### config.mk
export PLATFORM = ihp-sg13g2
export DESIGN_NAME = avalon_st_reg_slice_flat
export DESIGN_NICKNAME = d
export VERILOG_FILES = /design/src/rtl/generic_func_pack.sv /design/src/rtl/avalon_st_if.sv /design/src/rtl/avalon_st_reg_slice.sv /design/src/flat_wrapper.sv
export SDC_FILE = /design/constraint.sdc
export NUM_CORES = 1
export LEC_CHECK = 0
export ABC_AREA = 1
export BUFFER_PORTS_ARGS = -buffer_cell sg13g2_buf_2
export CORE_MARGIN = 22
export CORE_UTILIZATION = 30
export CTS_CLUSTER_DIAMETER = 100
export CTS_CLUSTER_SIZE = 7
export DETAILED_ROUTE_END_ITERATION = 12
export PLACE_DENSITY = 0.6
export SETUP_SLACK_MARGIN = 0.5
export SYNTH_ARGS = -nofsm -noshare
export SYNTH_HDL_FRONTEND = slang
export SYNTH_SLANG_ARGS = --single-unit
### constraint.sdc
create_clock -name clk -period 5.25 [get_ports clk]
set_input_delay 0.525 -clock clk [delete_from_list [all_inputs] [get_ports clk]]
set_output_delay 0.525 -clock clk [all_outputs]
set_load 0.01 [all_outputs]
### src/rtl/generic_func_pack.sv
// Small elaboration-time helper functions shared by stream blocks.
package generic_func_pack;

  // Bits needed to index 'value' items; never less than 1 so a 1-byte bus still has a field.
  function automatic int unsigned log2up_func(input int unsigned value);
    int unsigned r;
    r = 1;
    for (int unsigned i = 1; i < 32; i++) begin
      if ((32'd1 << i) < value) r = i + 1;
    end
    return r;
  endfunction

endpackage

### src/rtl/avalon_st_if.sv
// Avalon-ST bundle: byte-wide data, empty count, valid/sop/eop forward, rdy backward.
interface avalon_st_if #(
  parameter int unsigned DATA_WIDTH_IN_BYTES = 16
);
  localparam int unsigned EMPTY_WIDTH = generic_func_pack::log2up_func(DATA_WIDTH_IN_BYTES);

  logic [8*DATA_WIDTH_IN_BYTES-1:0] data;
  logic [EMPTY_WIDTH-1:0]           empty;
  logic                             valid;
  logic                             sop;
  logic                             eop;
  logic                             rdy;

  modport master (output data, empty, valid, sop, eop, input rdy);
  modport slave  (input data, empty, valid, sop, eop, output rdy);
endinterface

### src/rtl/avalon_st_reg_slice.sv
// Two-entry skid buffer registering every Avalon-ST signal in both directions,
// with a passive packet-framing checker on the input side.
module avalon_st_reg_slice #(
  parameter int unsigned DATA_WIDTH_IN_BYTES = 16
) (
  input  logic        clk,
  input  logic        rst,
  avalon_st_if.slave  in_stream,
  avalon_st_if.master out_stream,
  output logic        framing_err
);
  localparam int unsigned DataW  = 8 * DATA_WIDTH_IN_BYTES;
  localparam int unsigned EmptyW = generic_func_pack::log2up_func(DATA_WIDTH_IN_BYTES);

  typedef struct packed {
    logic [DataW-1:0]  data;
    logic [EmptyW-1:0] empty;
    logic              sop;
    logic              eop;
  } beat_t;

  beat_t w_in_beat;
  beat_t r_out_beat;
  beat_t r_skid_beat;
  logic  r_out_valid;
  logic  r_skid_valid;
  logic  r_in_rdy;
  logic  r_in_pkt;
  logic  r_framing_err;
  logic  w_in_xfer;
  logic  w_out_free;
  logic  w_frame_bad;

  assign w_in_beat.data  = in_stream.data;
  assign w_in_beat.empty = in_stream.empty;
  assign w_in_beat.sop   = in_stream.sop;
  assign w_in_beat.eop   = in_stream.eop;

  assign w_in_xfer  = in_stream.valid & r_in_rdy;
  assign w_out_free = ~r_out_valid | out_stream.rdy;

  // Datapath: output register first, skid only when the output is stalled.
  always_ff @(posedge clk or posedge rst) begin
    if (rst) begin
      r_out_beat   <= '0;
      r_out_valid  <= 1'b0;
      r_skid_beat  <= '0;
      r_skid_valid <= 1'b0;
      r_in_rdy     <= 1'b1;
    end else if (w_out_free) begin
      if (r_skid_valid) begin
        // in_rdy is low here, so nothing new can arrive this edge.
        r_out_beat   <= r_skid_beat;
        r_out_valid  <= 1'b1;
        r_skid_valid <= 1'b0;
        r_in_rdy     <= 1'b1;
      end else begin
        r_out_valid <= w_in_xfer;
        if (w_in_xfer) r_out_beat <= w_in_beat;
      end
    end else if (w_in_xfer) begin
      r_skid_beat  <= w_in_beat;
      r_skid_valid <= 1'b1;
      r_in_rdy     <= 1'b0;
    end
  end

  assign w_frame_bad = (in_stream.sop & r_in_pkt)
                     | (~in_stream.sop & ~r_in_pkt)
                     | (~in_stream.eop & (in_stream.empty != '0));

  // Checker only observes; eop wins so a sop+eop beat leaves the flag clear.
  always_ff @(posedge clk or posedge rst) begin
    if (rst) begin
      r_in_pkt      <= 1'b0;
      r_framing_err <= 1'b0;
    end else begin
      r_framing_err <= w_in_xfer & w_frame_bad;
      if (w_in_xfer) begin
        if (in_stream.eop)      r_in_pkt <= 1'b0;
        else if (in_stream.sop) r_in_pkt <= 1'b1;
      end
    end
  end

  assign in_stream.rdy    = r_in_rdy;
  assign out_stream.valid = r_out_valid;
  assign out_stream.data  = r_out_beat.data;
  assign out_stream.empty = r_out_beat.empty;
  assign out_stream.sop   = r_out_beat.sop;
  assign out_stream.eop   = r_out_beat.eop;
  assign framing_err      = r_framing_err;

endmodule

### src/flat_wrapper.sv
// flat-port wrapper written by rule: the top's interface ports become plain ports
module avalon_st_reg_slice_flat 
#(
  parameter int unsigned DATA_WIDTH_IN_BYTES = 16
)
  (clk, rst, framing_err, in_stream_data, in_stream_empty, in_stream_valid, in_stream_sop, in_stream_eop, in_stream_rdy, out_stream_data, out_stream_empty, out_stream_valid, out_stream_sop, out_stream_eop, out_stream_rdy);
  avalon_st_if #(.DATA_WIDTH_IN_BYTES(DATA_WIDTH_IN_BYTES)) in_stream_i ();
  avalon_st_if #(.DATA_WIDTH_IN_BYTES(DATA_WIDTH_IN_BYTES)) out_stream_i ();
  input  logic clk;
  input  logic rst;
  output logic framing_err;
  input wire logic [$bits(in_stream_i.data)-1:0] in_stream_data;
  input wire logic [$bits(in_stream_i.empty)-1:0] in_stream_empty;
  input wire logic [$bits(in_stream_i.valid)-1:0] in_stream_valid;
  input wire logic [$bits(in_stream_i.sop)-1:0] in_stream_sop;
  input wire logic [$bits(in_stream_i.eop)-1:0] in_stream_eop;
  output wire logic [$bits(in_stream_i.rdy)-1:0] in_stream_rdy;
  output wire logic [$bits(out_stream_i.data)-1:0] out_stream_data;
  output wire logic [$bits(out_stream_i.empty)-1:0] out_stream_empty;
  output wire logic [$bits(out_stream_i.valid)-1:0] out_stream_valid;
  output wire logic [$bits(out_stream_i.sop)-1:0] out_stream_sop;
  output wire logic [$bits(out_stream_i.eop)-1:0] out_stream_eop;
  input wire logic [$bits(out_stream_i.rdy)-1:0] out_stream_rdy;
  assign in_stream_i.data = in_stream_data;
  assign in_stream_i.empty = in_stream_empty;
  assign in_stream_i.valid = in_stream_valid;
  assign in_stream_i.sop = in_stream_sop;
  assign in_stream_i.eop = in_stream_eop;
  assign in_stream_rdy = in_stream_i.rdy;
  assign out_stream_data = out_stream_i.data;
  assign out_stream_empty = out_stream_i.empty;
  assign out_stream_valid = out_stream_i.valid;
  assign out_stream_sop = out_stream_i.sop;
  assign out_stream_eop = out_stream_i.eop;
  assign out_stream_i.rdy = out_stream_rdy;
  avalon_st_reg_slice #(.DATA_WIDTH_IN_BYTES(DATA_WIDTH_IN_BYTES)) u_core (.clk(clk), .rst(rst), .in_stream(in_stream_i), .out_stream(out_stream_i), .framing_err(framing_err));
endmodule
======== Word-level counts from Yosys, hierarchy flattened ========
Index checks and enable logic that the tools add are counted.
word-level totals
  bits in registers ....................... 273
  output and inout port bits .............. 137
  word-level logic and storage cells ...... 45
  input bits .............................. 138
cells by class
  equality and inequality tests ........... 1
  bitwise logic cells ..................... 13
  mux-type cells .......................... 10
  reduce and logical (&&, ||, !) cells .... 8
operators with widths
  operator                                                          number
  134-bit 2-to-1 mux                                                2
  1-bit 2-to-1 mux                                                  8
  2-bit AND reduction                                               4
  2-bit nonzero test                                                3
  1-bit bitwise AND                                                 5
  1-bit NOT                                                         5
  4-bit nonzero test                                                1
  1-bit bitwise OR                                                  3
  2-bit by 1-bit != test with 1-bit output (second input constant)  1

======== Logic depth before layout (Yosys ltp) ========
Gate-level depths: netlist of the first run.
  depth in word-level cells ............... 5
  depth in mapped cells ................... 11
  depth with buffers taken out ............ 6

======== Worst setup path after synthesis of the first run ========
OpenSTA, ideal clock, no wires.
  path kind ............................... input port to flip-flop
  from .................................... input in_stream_valid
  to ...................................... register u_core.r_skid_beat[0] in the netlist's numbering
  arrival time ............................ 1.056 ns
  stages .................................. 7
  setup slack ............................. 4.067 ns
  setup time .............................. 0.127 ns
  cells stage by stage .................... inv_1 nor2_1 nand2_1 buf_2 buf_4 buf_4 o21ai_1
on the way
  longest elaborated chain between the ends .. 2
ends and longest elaborated chain
  element                        RTL line                   RTL
  from (decl)                    flat_wrapper.sv:14         input wire logic [$bits(in_stream_i.valid)-1:0] in_stream_valid;
  1-bit bitwise AND              avalon_st_reg_slice.sv:39  assign w_in_xfer = in_stream.valid & r_in_rdy;
  2-bit AND reduction (no line)  --
  to (signal assigned)           avalon_st_reg_slice.sv:62  r_skid_beat <= w_in_beat;
  to (decl)                      avalon_st_reg_slice.sv:24  beat_t r_skid_beat;
No other way between the ends.
A chain may end at the register's enable or synchronous reset.

======== Worst setup path in the final report of the first run ========
  from .................................... input out_stream_rdy
  to ...................................... register u_core.r_out_beat (netlist bit u_core.out_stream.data[85])
on the way
  longest elaborated chain between the ends .. 2
ends and longest elaborated chain
  element                        RTL line                   RTL
  from (decl)                    flat_wrapper.sv:23         input wire logic [$bits(out_stream_i.rdy)-1:0] out_stream_rdy;
  1-bit bitwise OR               avalon_st_reg_slice.sv:40  assign w_out_free = ~r_out_valid | out_stream.rdy;
  2-bit AND reduction (no line)  --
  to (signal assigned)           avalon_st_reg_slice.sv:53  r_out_beat <= r_skid_beat;
  to (signal assigned)           avalon_st_reg_slice.sv:59  if (w_in_xfer) r_out_beat <= w_in_beat;
  to (decl)                      avalon_st_reg_slice.sv:23  beat_t r_out_beat;
No other way between the ends.

==> results of run 1 <==
path summary, 6_finish.rpt:
path,start,end,slack [ns]
max reg2reg,u_core.out_stream.valid$_DFFE_PP0P_,u_core.out_stream.data[85]$_DFFE_PP0P_,3.39
min reg2reg,u_core.r_skid_beat[131]$_DFFE_PP0P_,u_core.r_skid_beat[131]$_DFFE_PP0P_,0.29
max,out_stream_rdy,u_core.out_stream.data[85]$_DFFE_PP0P_,3.31
max in group asynchronous,rst,u_core.out_stream.data[19]$_DFFE_PP0P_,3.34
min,u_core.r_skid_beat[131]$_DFFE_PP0P_,u_core.r_skid_beat[131]$_DFFE_PP0P_,0.29
min in group asynchronous,rst,u_core.out_stream.data[38]$_DFFE_PP0P_,0.53
routing by layer:
layer / vias to the layer above / part of all wire [%] / routed length [um]
Metal4: 0 / 0.78 / 420
Metal2: 5089 / 50 / 26900
Metal3: 77 / 49 / 26500
Metal1: 6006 / - / -
Metal5: - / 0 / 0
metrics by stage:
step                std cells  utilization (%)  power (mW)  setup WS [ns]  cell area (um2)
floorplan                1606                -        2.76           2.19            23800
global placement         1966             33.6        2.81           3.07            26400
detailed placement       1966             33.6        2.81           3.02            26400
CTS                      2028             36.9        5.12           3.34            29100
global route             2028             36.9        5.21           3.15            29100
finish                   2028             36.9        5.09           3.31            29100
sequential cells by signal (all words and copies together) (netlist names):
name	cells
u_core.out_stream.eop	1
u_core.framing_err	1
u_core.in_stream.rdy	1
u_core.r_skid_beat	134
u_core.out_stream.valid	1
u_core.out_stream.sop	1
u_core.r_skid_valid	1
u_core.r_in_pkt	1
u_core.out_stream.empty	4
u_core.out_stream.data	128
cell families after synthesis:
logic type / Yosys count / synth area share (%)
AND/OR/NAND/NOR: 949 / 30.0
XOR/XNOR: 1 / 0.0610
AO/OA/AOI/OAI: 139 / 5.31
buffers and inverters: 244 / 8.40
flip-flops: 273 / 56.2
report_power, final:
| group | total (mW) | internal (mW) | switching [mW] |
|---|---|---|---|
| Sequential | 2.67 | 2.67 | 0.000143 |
| Combinational | 0.125 | 0.0480 | 0.0769 |
| Clock | 2.30 | 1.58 | 0.716 |
critical path: stages:
cell	delay, ns
buf_2	0.05
nor2b_1	0.04
inv_2	0.04
buf_1	0.15
buf_1	0.18
buf_1	0.18
buf_1	0.17
buf_1	0.18
buf_1	0.19
buf_1	0.20
nand3_1	0.12
nand2_1	0.05
final cells by class:
cell class / count / area [um2]
clock buffer: 57 / 2590
clock inverter: 5 / 43.5
fill: 5090 / 49600
inverter: 139 / 762
multi-input combinational: 1089 / 8420
sequential: 273 / 13400
timing repair buffer: 465 / 3870
Yosys cell counts, drive strengths merged:
library cell / number
a21oi: 4
a22oi: 1
buf: 105
dfrbpq: 273
inv: 139
nand2: 811
nand3: 134
nor2: 3
nor2b: 1
o21ai: 134
xor2: 1
==> metrics list, run 1 <==
- Result of the run: finished clean
- Path type of the worst min-delay path: reg -> reg
* Hold path depth: 2
* Worst relative slew slack: 86.7%
- Dividing the detail-routed via count by the number of cells gives 5.51.
- Die W: between 300 and 400 um
* Via Count: 11.2k
- Once the floorplan was initialized, standard cells occupied 30.2% of the core.
* Top-level port count: approximately 280
* Detailed Route Iter0 Violations: 351
- The max-fanout violation count came to 0.
- The hold violation total from the final report came to 0.
- The longest clock path from root to sink contains 3 buffers.
* Setup Viol. Count Final: 0
- The routed design could run at a clock period as short as 1.94 ns.
* Kind of start point of the critical path: input pin
- Worst-skew pair later-pin latency: around 0.28 ns
- For this design the ratio of total power to cell area is 175 mW/mm2.
- Crit path required time: 5.40 ns
- Die Footprint: 0.106 mm2
* Number of antenna violations at the first check in global routing: 0
- In this run the cell area of the synthesized design comes to 0.0238 mm2.
* DRC violations left: 0
* Biggest area consumer among synthesized cells: dfrbpq_1
- The critical path in this run is classified as in -> reg.
- Metal4 GRT Util: less than 1%
- The via count of the first global-routing pass came to 11.9k.
* Fraction of Metal2 tracks used by global routing: 14.7%
- Total CTS buffers: 50
* Post-detailed-route count of antenna-violating nets: 0
- Global routing used 6.59% of the available tracks.
- Seq cells post-synth: ~270
- Worst endpoint data arrival time: ~2.1 ns
* Post-synthesis area per instance: 14.8 um2
- The final max-slew violation count came to 0.
- At the pin with the least slew margin, the transition time is 0.333 ns.
* Setup repair after global routing missed its margin: false
* Worst clock skew: 0.00652 ns
- In this run, post-CTS repair resized a total of 0 instances.
* Hold Buf Count CTS: 0
- Sequential elements use between 50% and 60% of the synthesized area.
- GR Util Metal3: between 10% and 20%
- VDD IR-drop max: 0.00418 V
- TritonCTS built the clock tree.
* Leakage power of the design: between 3000 and 4000 nW
* Worst slack on hold paths: 0.286 ns
- Setup TNS: 0 ns
- Post-route clock period utilization: 36.9%
* Net total in the final layout: 2,156
- Summed over all layers, the routed wires come to 53,800 um.
* Diode insertion count for antenna repair: 0
* Commonest non-fill, non-tap cell in the layout: nand2_1
* Type of destination of the critical path: flop
* Maximum clock rate: approximately 0.52 GHz
- Die height: 326 um
- Clock Sinks: around 270
- Core Region: 0.0787 mm2
- Routability congestion estimate: 0.560
- Largest net degree at the start of global routing: 9
- Total congestion overflow: 0
- Clock Pin Slew Worst Setup and Hold Paths: roughly 0.02 ns
- Max FO, Critical Path: 8
- From synthesis to final layout, the design area changed by 22.1%.
* Fraction of layout instances using a drive strength above 1: roughly 17%
* GR peak layer: Metal2
- In this run the number of H-tree levels came out at 3.
- After synthesis, the cell types taking the most area are dfrbpq_1, nand2_1, nand3_1, o21ai_1, inv_1.
* Pre-Repair DR Iteration Count: 4
- Root buffer cell: buf_16
- Once detailed placement completed, the half-perimeter wirelength came to 43,000 um.
- For the worst flop-to-flop path, the logic depth is 11.
* Number of buffers added on ports: between 200 and 300
* Warnings, synthesis: 1
- Commonest cells after routing, fill and taps aside: nand2_1, buf_2, dfrbpq_1
- Number of buffers inserted by post-CTS setup repair: 0
* Number of rows in the core area: 74
- The first global-routing pass estimated 81,700 um of wire.
- The tool flagged a number of max-cap violations equal to 0.
- Number of tap cells inserted: 0
* Share of the synthesized area in the top cell type: 56.2%
- Synthesis instantiated 17 different standard cells from the library.
- Gate count after technology mapping: 1,606
* Synthesized netlist net count: 1,744
- Avg WL per Cell: 26.5 um
(Power assumes the default switching activity.)
==> run 2, diff against run 1 <==
--- a/config.mk
+++ b/config.mk
@@ -5,14 +5,14 @@
 export SDC_FILE = /design/constraint.sdc
 export NUM_CORES = 1
 export LEC_CHECK = 0
-export ABC_AREA = 1
+export ABC_AREA = 0
 export BUFFER_PORTS_ARGS = -buffer_cell sg13g2_buf_2
 export CORE_MARGIN = 22
 export CORE_UTILIZATION = 30
 export CTS_CLUSTER_DIAMETER = 100
 export CTS_CLUSTER_SIZE = 7
 export DETAILED_ROUTE_END_ITERATION = 12
-export PLACE_DENSITY = 0.6
+export PLACE_DENSITY = 0.58
 export SETUP_SLACK_MARGIN = 0.5
 export SYNTH_ARGS = -nofsm -noshare
 export SYNTH_HDL_FRONTEND = slang
==> constraint.sdc (replaced) <==
create_clock -name clk -period 2 [get_ports clk]
set_input_delay 0.2 -clock clk [delete_from_list [all_inputs] [get_ports clk]]
set_output_delay 0.2 -clock clk [all_outputs]
set_load 0.01 [all_outputs]
==> run 2 against run 1 <==
  * Utilization fell by 0.42 points
  * Largest cell class unchanged
  * Non-clock buffer count fell by 63
  * Largest power group unchanged
  * Count of clock-buffer cells in the layout fell by 7
  * Critical path type is now reg -> reg
==> metrics list, run 2 <==
* Number of antenna violations at the first check in global routing: 0 (unchanged)
- The total placed instance area came to 0.0244 mm2 (-7.7%).
- Time the worst path needs with I/O delays and setup: ~1.3 ns
* Dominant synthesized flop cell: dfrbpq_1
- Flip-flop count of the largest register, all copies and words added: 134 (unchanged)
* Worst-margin pin slew: 0.254 ns (-0.0789 ns)
* Type of destination of the critical path: flop
- The effective utilization at floorplan was 30.2% (about the same).
- Die Footprint: 0.0988 mm2 (-6.8%)
- Net total in the final layout: 1,284 (-40%)
- The post-synthesis instance total came to 738 (-54%).
* Detailed Route Iter0 Violations: 219 (-38%)
* Root buffer cell: buf_8
- The max-fanout violation count came to 0 (unchanged).
- Commonest cells after routing, fill and taps aside: mux2_1, buf_2, dfrbpq_1
* Total non-filler cell area in the finished layout: 0.0265 mm2 (-8.9%)
- The count of input and output buffers came to 274 (unchanged).
* Synth unique cells: 20 (+3)
- The setup total negative slack is 0 ns (unchanged).
- Cell with the most instances after synthesis: mux2_1
* Commonest non-fill, non-tap cell in the layout: mux2_1
- The critical path goes through nand2b_2 > nor3_2 > buf_2 > buf_2 > buf_1 > mux2_1.
- Fraction of layout instances using a drive strength above 1: 31.0% (+14 points)
- Cell types with the highest counts after synthesis: mux2_1, dfrbpq_1, buf_16
* Clock tree from TritonCTS: built
- The routed wire length per instance was 37.5 um (+41%).
* Die W: 314 um (-3.5%)
* Worst relative slew slack: 89.9% (+3.1 points)
- The worst hold path belongs to the class in -> reg.
- The area taken by flip-flops and latches came to 0.0134 mm2 (about the same).
* Kind of start point of the critical path: flop
- Leakage power of the design: 3080 nW (-5.4%)
- The number of fill cells was 4,384 (-14%).
- Worst setup path category: reg -> reg
- The maximum number of pins on one net before global-route repair came to 9 (unchanged).
* Setup Viol. Count Final: 0 (unchanged)
* Worst-skew pair later-pin latency: 0.32 ns (+0.04 ns)
* Total CTS buffers: 49 (-2.0%)
* Top-level port count: 275 (unchanged)
* Seq cells post-synth: 273 (unchanged)
- The clock transition at the registers of the reported paths is 0.03 ns (about the same).
* Slew Viols, Final: 0 (unchanged)
* Worst path slowest cell: buf_1
* Setup repair after global routing missed its margin: false
- Summed instance area of the synthesized netlist: 0.0219 mm2 (-7.8%)
- GRT Resource Usage Total: 5.60% (-0.99 points)
- The data required time at the worst endpoint was 2.19 ns (-3.21 ns).
- Share of the synthesized area in the top cell type: 61.0% (+4.8 points)
- Buffers from clock root to sink, at most: 3 (unchanged)
- Delay of the slowest critical-path stage: 0.24 ns (+0.04 ns)
- Clock Sinks: 273 (unchanged)
- Warnings, synthesis: 1 (unchanged)
- Via Count: 6,915 (-38%)
- Maximum clock rate: between 0.7 and 0.8 GHz
* Number of tap cells inserted: 0 (unchanged)
- In the finished design, the share of the clock period the worst path needs comes to 67.1%.
- The number of nets with antenna violations after detailed routing was 0 (unchanged).
- dfrbpq_1 takes more of the synthesized area than any other cell.
* Area Overhead vs Synth: 20.8%
* HPWL reported at the end of detailed placement: 33,600 um (-22%)
* Core Region: 0.0725 mm2 (-7.8%)
- Max FO, Critical Path: 8 (unchanged)
- Yosys attributes the largest share of cell area to dfrbpq_1, mux2_1, buf_16, buf_8, buf_4.
* Routability congestion estimate: 0.545 (-2.8%)
* Number of rows in the core area: 71 (-4.1%)
* Post-synthesis area per instance: 29.7 um2 (+100%)
- Cell mode on critical path: buf_2
- The global-route wire length before repair came to 62,300 um (-24%).
- The power per unit of standard cell area was 492 mW/mm2 (+180%).
- Share of synthesized area occupied by flip-flops and latches: 61.0% (+4.8 points)
- VDD IR-drop max: 0.00626 V (+50%)
- The chip height came to 314 um (-3.5%).
* Register with the most flip-flops: u_core.r_skid_beat
- Vias in the first global route: 8,055 (-32%)
- The buffering stage count on the worst path with inverters included was 3 (-6).
- Number of H-tree branching levels: 3 (unchanged)
- Largest delay share family, worst path: buffers and inverters
- The number of setup buffers added after CTS was 0 (unchanged).
* Number of vias per cell after detailed routing: 6.03 (+9.5%)
* Area of combinational cells with multiple inputs: 0.00745 mm2 (-12%)
- Worst slack on hold paths: 0.0782 ns (-0.208 ns)
- The iteration count of the initial detailed-routing pass was 4 (unchanged).
- Synthesized netlist net count: 876 (-50%)
* Result of the run: finished clean
- Final hold viol count: 0 (unchanged)
* Worst clock skew: 0.00575 ns (-0.000766 ns)
- The number of maximum-capacitance violations was 0 (unchanged).
- Total congestion overflow: 0 (unchanged)
* Worst endpoint data arrival time: 1.54 ns (-0.55 ns)
* DRC violations left: 0 (unchanged)
- The antenna diode count was 0 (unchanged).
- The overall routed net length is 43,000 um (-20%).
## run 2: changes by cell type after synthesis, sizes merged
cell	change
nand2	-810
and2	+1
inv	-136
nor2	-1
nand3	-134
buf	-60
nor3	+1
a21oi	-2
mux2	+402
nand2b	+2
nor4	+1
o21ai	-132
## run 2: final timing paths
path | start | to | slack [ns] | cells after the start
max in group asynchronous | rst | u_core.out_stream.data[1]$_DFFE_PP0P_ | 1.18 | 5
setup / recovery | u_core.out_stream.valid$_DFFE_PP0P_ | u_core.r_skid_beat[14]$_DFFE_PP0P_ | 0.66 | 6
hold reg to reg | u_core.r_in_pkt$_DFFE_PP0P_ | u_core.r_in_pkt$_DFFE_PP0P_ | 0.29 | 2
hold / removal | in_stream_data[74] | u_core.r_skid_beat[80]$_DFFE_PP0P_ | 0.08 | 2
setup reg to reg | u_core.out_stream.valid$_DFFE_PP0P_ | u_core.r_skid_beat[14]$_DFFE_PP0P_ | 0.66 | 6
min in group asynchronous | rst | u_core.r_skid_beat[71]$_DFFE_PP0P_ | 0.27 | 3
## run 2: final cells by class
class                   instances  share of cell area, %
clock buffers                  50                   7.82
repair buffers                402                   13.4
inverters                       3                  0.110
multi-input cells             417                   28.1
flip-flops and latches        273                   50.5
clock inverters                 1                 0.0274
## run 2: logic make-up (layout without fill, tap and decap cells)
kind of cell           after synthesis  count (layout)  synth area share [%]
AND/OR/NAND/NOR                      9               9                 0.430
AO/OA/AOI/OAI                        5               5                 0.215
multiplexers                       402             402                  33.3
buffers and inverters               48             456                  5.04
flip-flops                         273             273                  61.0
XOR/XNOR                             1               1                0.0662
## run 2: power by group
part / internal, mW / switching (mW) / total [mW]
registers: 7.52 / 0.0519 / 7.57
clock network: 3.30 / 1.65 / 4.95
logic: 0.271 / 0.238 / 0.509
total: 11.1 / 1.94 / 13.0
## run 2: worst register-to-register path, stage by stage, from the launching register on
cell and delay, ns:
dfrbpq_1 0.20, nand2b_2 0.11, nor3_2 0.13, buf_2 0.17, buf_2 0.17, buf_1 0.24, mux2_1 0.21
## run 2: timing repair
action                                  in CTS  in global routing
endpoints found under the setup margin       0                 48
hold buffers                                 0                  1
endpoints found under the hold margin        0                  1
resized for setup                            0                  3
## run 2: per-stage QoR
| step | instances | setup WS, ns | power (mW) | util (%) |
|---|---|---|---|---|
| floorplan | 738 | 0.998 | 7.83 | - |
| global placement | 1094 | 0.550 | 8.15 | 33.6 |
| detailed placement | 1094 | 0.504 | 8.15 | 33.6 |
| CTS | 1145 | 0.520 | 13.1 | 36.5 |
| global route | 1146 | 0.541 | 13.4 | 36.5 |
| finish | 1146 | 0.659 | 13.0 | 36.5 |
## run 2: layer usage
layer / vias up / routed length, um / track usage (%)
Metal4: 0 / 247 / 0.0390
Metal1: 3713 / - / -
Metal5: - / 0 / 0
Metal3: 18 / 19700 / 9.49
Metal2: 3184 / 23000 / 13.2
==> run 3, diff against run 2 <==
==> constraint.sdc (replaced) <==
create_clock -name clk -period 1.4 [get_ports clk]
set_input_delay 0.14 -clock clk [delete_from_list [all_inputs] [get_ports clk]]
set_output_delay 0.14 -clock clk [all_outputs]
set_load 0.01 [all_outputs]
==> run 3 against run 2 <==
  * Clock skew up 0.00066 ns
  * Die area unchanged
  * Non-clock buffer count up 179
  * Clock power up 44%
  * Largest cell class unchanged
==> metrics list, run 3 (synthesis results as in run 2) <==
- The final clock period utilization by the worst path came to 75.9% (+8.8 points).
- The residual overflow from global routing is 0 (unchanged).
- The worst setup path is launched from a flop.
- The area of the core region was 0.0725 mm2 (unchanged).
- The actual slew at the worst max-slew pin was 0.243 ns (-0.0113 ns).
- Clock Sinks: 273 (unchanged)
- HPWL reported at the end of detailed placement: 34,400 um (+2.4%)
* Vias in the first global route: 8,811 (+9.4%)
- Hold path depth: 2 (unchanged)
- The setup total negative slack is 0 ns (unchanged).
- Clock tree from TritonCTS: built
* Register with the most flip-flops: u_core.r_skid_beat
- The static power due to leakage came to 2890 nW (-6.1%).
* Worst path slowest cell: dfrbpq_2
- The depth of the CTS H-tree was 3 (unchanged).
- Setup repair after global routing could not meet its margin everywhere.
* Slew Viols, Final: 0 (unchanged)
- The area growth from synthesis to layout is 45.2%.
* Clock Pin Slew Worst Setup and Hold Paths: 0.02 ns (about the same)
* Worst-skew pair later-pin latency: 0.31 ns (about the same)
* Maximum clock rate: 0.941 GHz (+26%)
- Routability congestion estimate: 0.539 (-1.0%)
- The run finished with clean final reports.
- The max-fanout violation count is 0 (unchanged).
* Global-route wire length before repair: 67,700 um (+8.6%)
* Flip-flop count of the largest register, all copies and words added: 134 (unchanged)
* Detailed Route Iter0 Violations: 237 (+8.2%)
- Share of total power in combinational logic: 5.1% (+1.2 points)
* Clock share of power: 37.7% (-0.3 points)
- The data required time at the worst endpoint came to 1.59 ns (-0.60 ns).
* Largest net degree at the start of global routing: 9 (unchanged)
- Worst slack on hold paths: 0.0409 ns (-0.0373 ns)
- Max-cap viol count: 0 (unchanged)
* Commonest cells after routing, fill and taps aside: mux2_1, buf_2, dfrbpq_1
- The placement row count is 71 (unchanged).
- The count of input and output buffers is 274 (unchanged).
- Avg WL per Cell: 34.6 um (-7.8%)
- The maximum fanout count along the critical path came to 8 (unchanged).
* Wire length reported by the detailed router: 46,100 um (+7.4%)
* Number of vias per cell after detailed routing: 5.76 (-4.6%)
- Die W: 314 um (unchanged)
- Total CTS buffers: 49 (unchanged)
* Worst clock skew: 0.00642 ns (+0.000662 ns)
* Initial Util: 30.2% (unchanged)
- The iteration count of the initial detailed-routing pass came to 4 (unchanged).
- Commonest non-fill, non-tap cell in the layout: mux2_1
- Die Footprint: 0.0988 mm2 (unchanged)
- Worst-case setup slack after placement: 0.0281 ns (-0.476 ns)
* Final hold viol count: 0 (unchanged)
- Switching power: 2.86 mW (+47%)
* Worst setup path category: reg -> reg
* Root buffer cell: buf_8
- Post-detailed-route count of antenna-violating nets: 0 (unchanged)
- The antenna diode count was 0 (unchanged).
- The maximum buffer depth of the clock tree is 3 (unchanged).
- Sequential share of power: 57.2% (-0.9 points)
* Switching share of power: 15.1% (+0.24 points)
- The power per unit of standard cell area is 594 mW/mm2 (+21%).
- The cell count of the worst reg-to-reg path came to 7 (+1).
- Number of tap cells inserted: 0 (unchanged)
- Number of antenna violations at the first check in global routing: 0 (unchanged)
- Setup Viol. Count Final: 0 (unchanged)
- Net total in the final layout: 1,463 (+14%)
- Path type of the worst min-delay path: in -> reg
- The normalized max-slew margin is 90.3% (+0.45 points).
* Overall power: 18.9 mW (+45%)
* Worst endpoint data arrival time: 1.26 ns (-0.28 ns)
* Delay of the slowest critical-path stage: 0.18 ns (-0.06 ns)
- The design internal power came to 16.1 mW (+45%).
- Ordered list of cells on the worst path: nand2b_2 > nor3_2 > buf_2 > buf_16 > buf_16 > buf_16 > mux2_1
- DRC violations left: 0 (unchanged)
* PnR worst setup slack: 0.338 ns (-0.321 ns)
* Time the worst path needs with I/O delays and setup: 1.06 ns (-0.279 ns)
- Via Count: 7,684 (+11%)
- VDD IR-drop max: 0.00985 V (+57%)
- The chip height came to 314 um (unchanged).
- The most numerous cell type found on the critical path is buf_16.
- Type of destination of the critical path: flop
- The fraction of layout instances using a drive strength above 1 came to 33.9% (+2.9 points).
- Top-level port count: 275 (unchanged)
- GRT Resource Usage Total: 6.03% (+0.43 points)
-- run 3: cell types whose count changed in the layout (fill, tap and decap cells not counted), moves of 4 or more --
cell / previous run / this run
buf_1: 102 / 71
buf_16: 41 / 105
buf_2: 291 / 295
buf_8: 13 / 37
dlygate4sd3_1: 1 / 125
-- run 3: power groups by stage --
stage          logic, mW  clock network, mW  registers [mW]
2_1_floorplan      0.275                  0            10.9
3_3_place_gp       0.751                  0            10.9
3_5_place_dp       0.754                  0            10.9
4_1_cts            0.941               7.23            10.8
5_1_grt             1.04               7.52            10.8
6_report           0.963               7.13            10.8
-- run 3: worst max-delay path: cells and delay by family (launching register included) --
kind,cells,cell delay [ns]
AND/OR/NAND/NOR,2,0.21
flip-flops,1,0.18
buffers and inverters,4,0.39
multiplexers,1,0.15
-- run 3: final cells by class --
class                           instances  area [um2]
Timing Repair Buffer                  581        8850
Fill cell                            3987       40700
Sequential cell                       273       13400
Clock inverter                          3        18.1
Multi-Input combinational cell        417        7450
Inverter                                3        47.2
Clock buffer                           58        2110
-- run 3: path summary, 6_finish.rpt --
check / to / startpoint / slack [ns]
worst max-delay path: u_core.r_skid_beat[123]$_DFFE_PP0P_ / u_core.out_stream.valid$_DFFE_PP0P_ / 0.34
worst min-delay path: u_core.r_skid_beat[9]$_DFFE_PP0P_ / in_stream_data[3] / 0.04
worst max register to register: u_core.r_skid_beat[123]$_DFFE_PP0P_ / u_core.out_stream.valid$_DFFE_PP0P_ / 0.34
worst min register to register: u_core.r_in_pkt$_DFFE_PP0P_ / u_core.r_in_pkt$_DFFE_PP0P_ / 0.29
max in group asynchronous: u_core.out_stream.data[28]$_DFFE_PP0P_ / rst / 0.76
min in group asynchronous: u_core.r_skid_beat[62]$_DFFE_PP0P_ / rst / 0.18
-- run 3: what timing repair did --
action	in CTS	in global routing
gates resized for setup	190	50
setup buffers	34	15
endpoints found under the setup margin	268	269
pin swaps	2	2
hold buffers	106	19
hold endpoints to repair	107	19
-- run 3: through the flow --
| stage | util, % | instance area [um2] | cells |
|---|---|---|---|
| 2_1_floorplan | - | 22000 | 738 |
| 3_3_place_gp | 34.0 | 24600 | 1100 |
| 3_5_place_dp | 34.0 | 24600 | 1100 |
| 4_1_cts | 42.3 | 30700 | 1301 |
| 5_1_grt | 43.9 | 31900 | 1335 |
| 6_report | 43.9 | 31900 | 1335 |
-- run 3: layer usage --
metal	GRT usage (%)	routed length, um	vias to the layer above
Metal1	-	-	4091
Metal2	14.4	24900	3554
Metal4	0.0260	289	0
Metal3	10.1	20900	39
Metal5	0	0	-
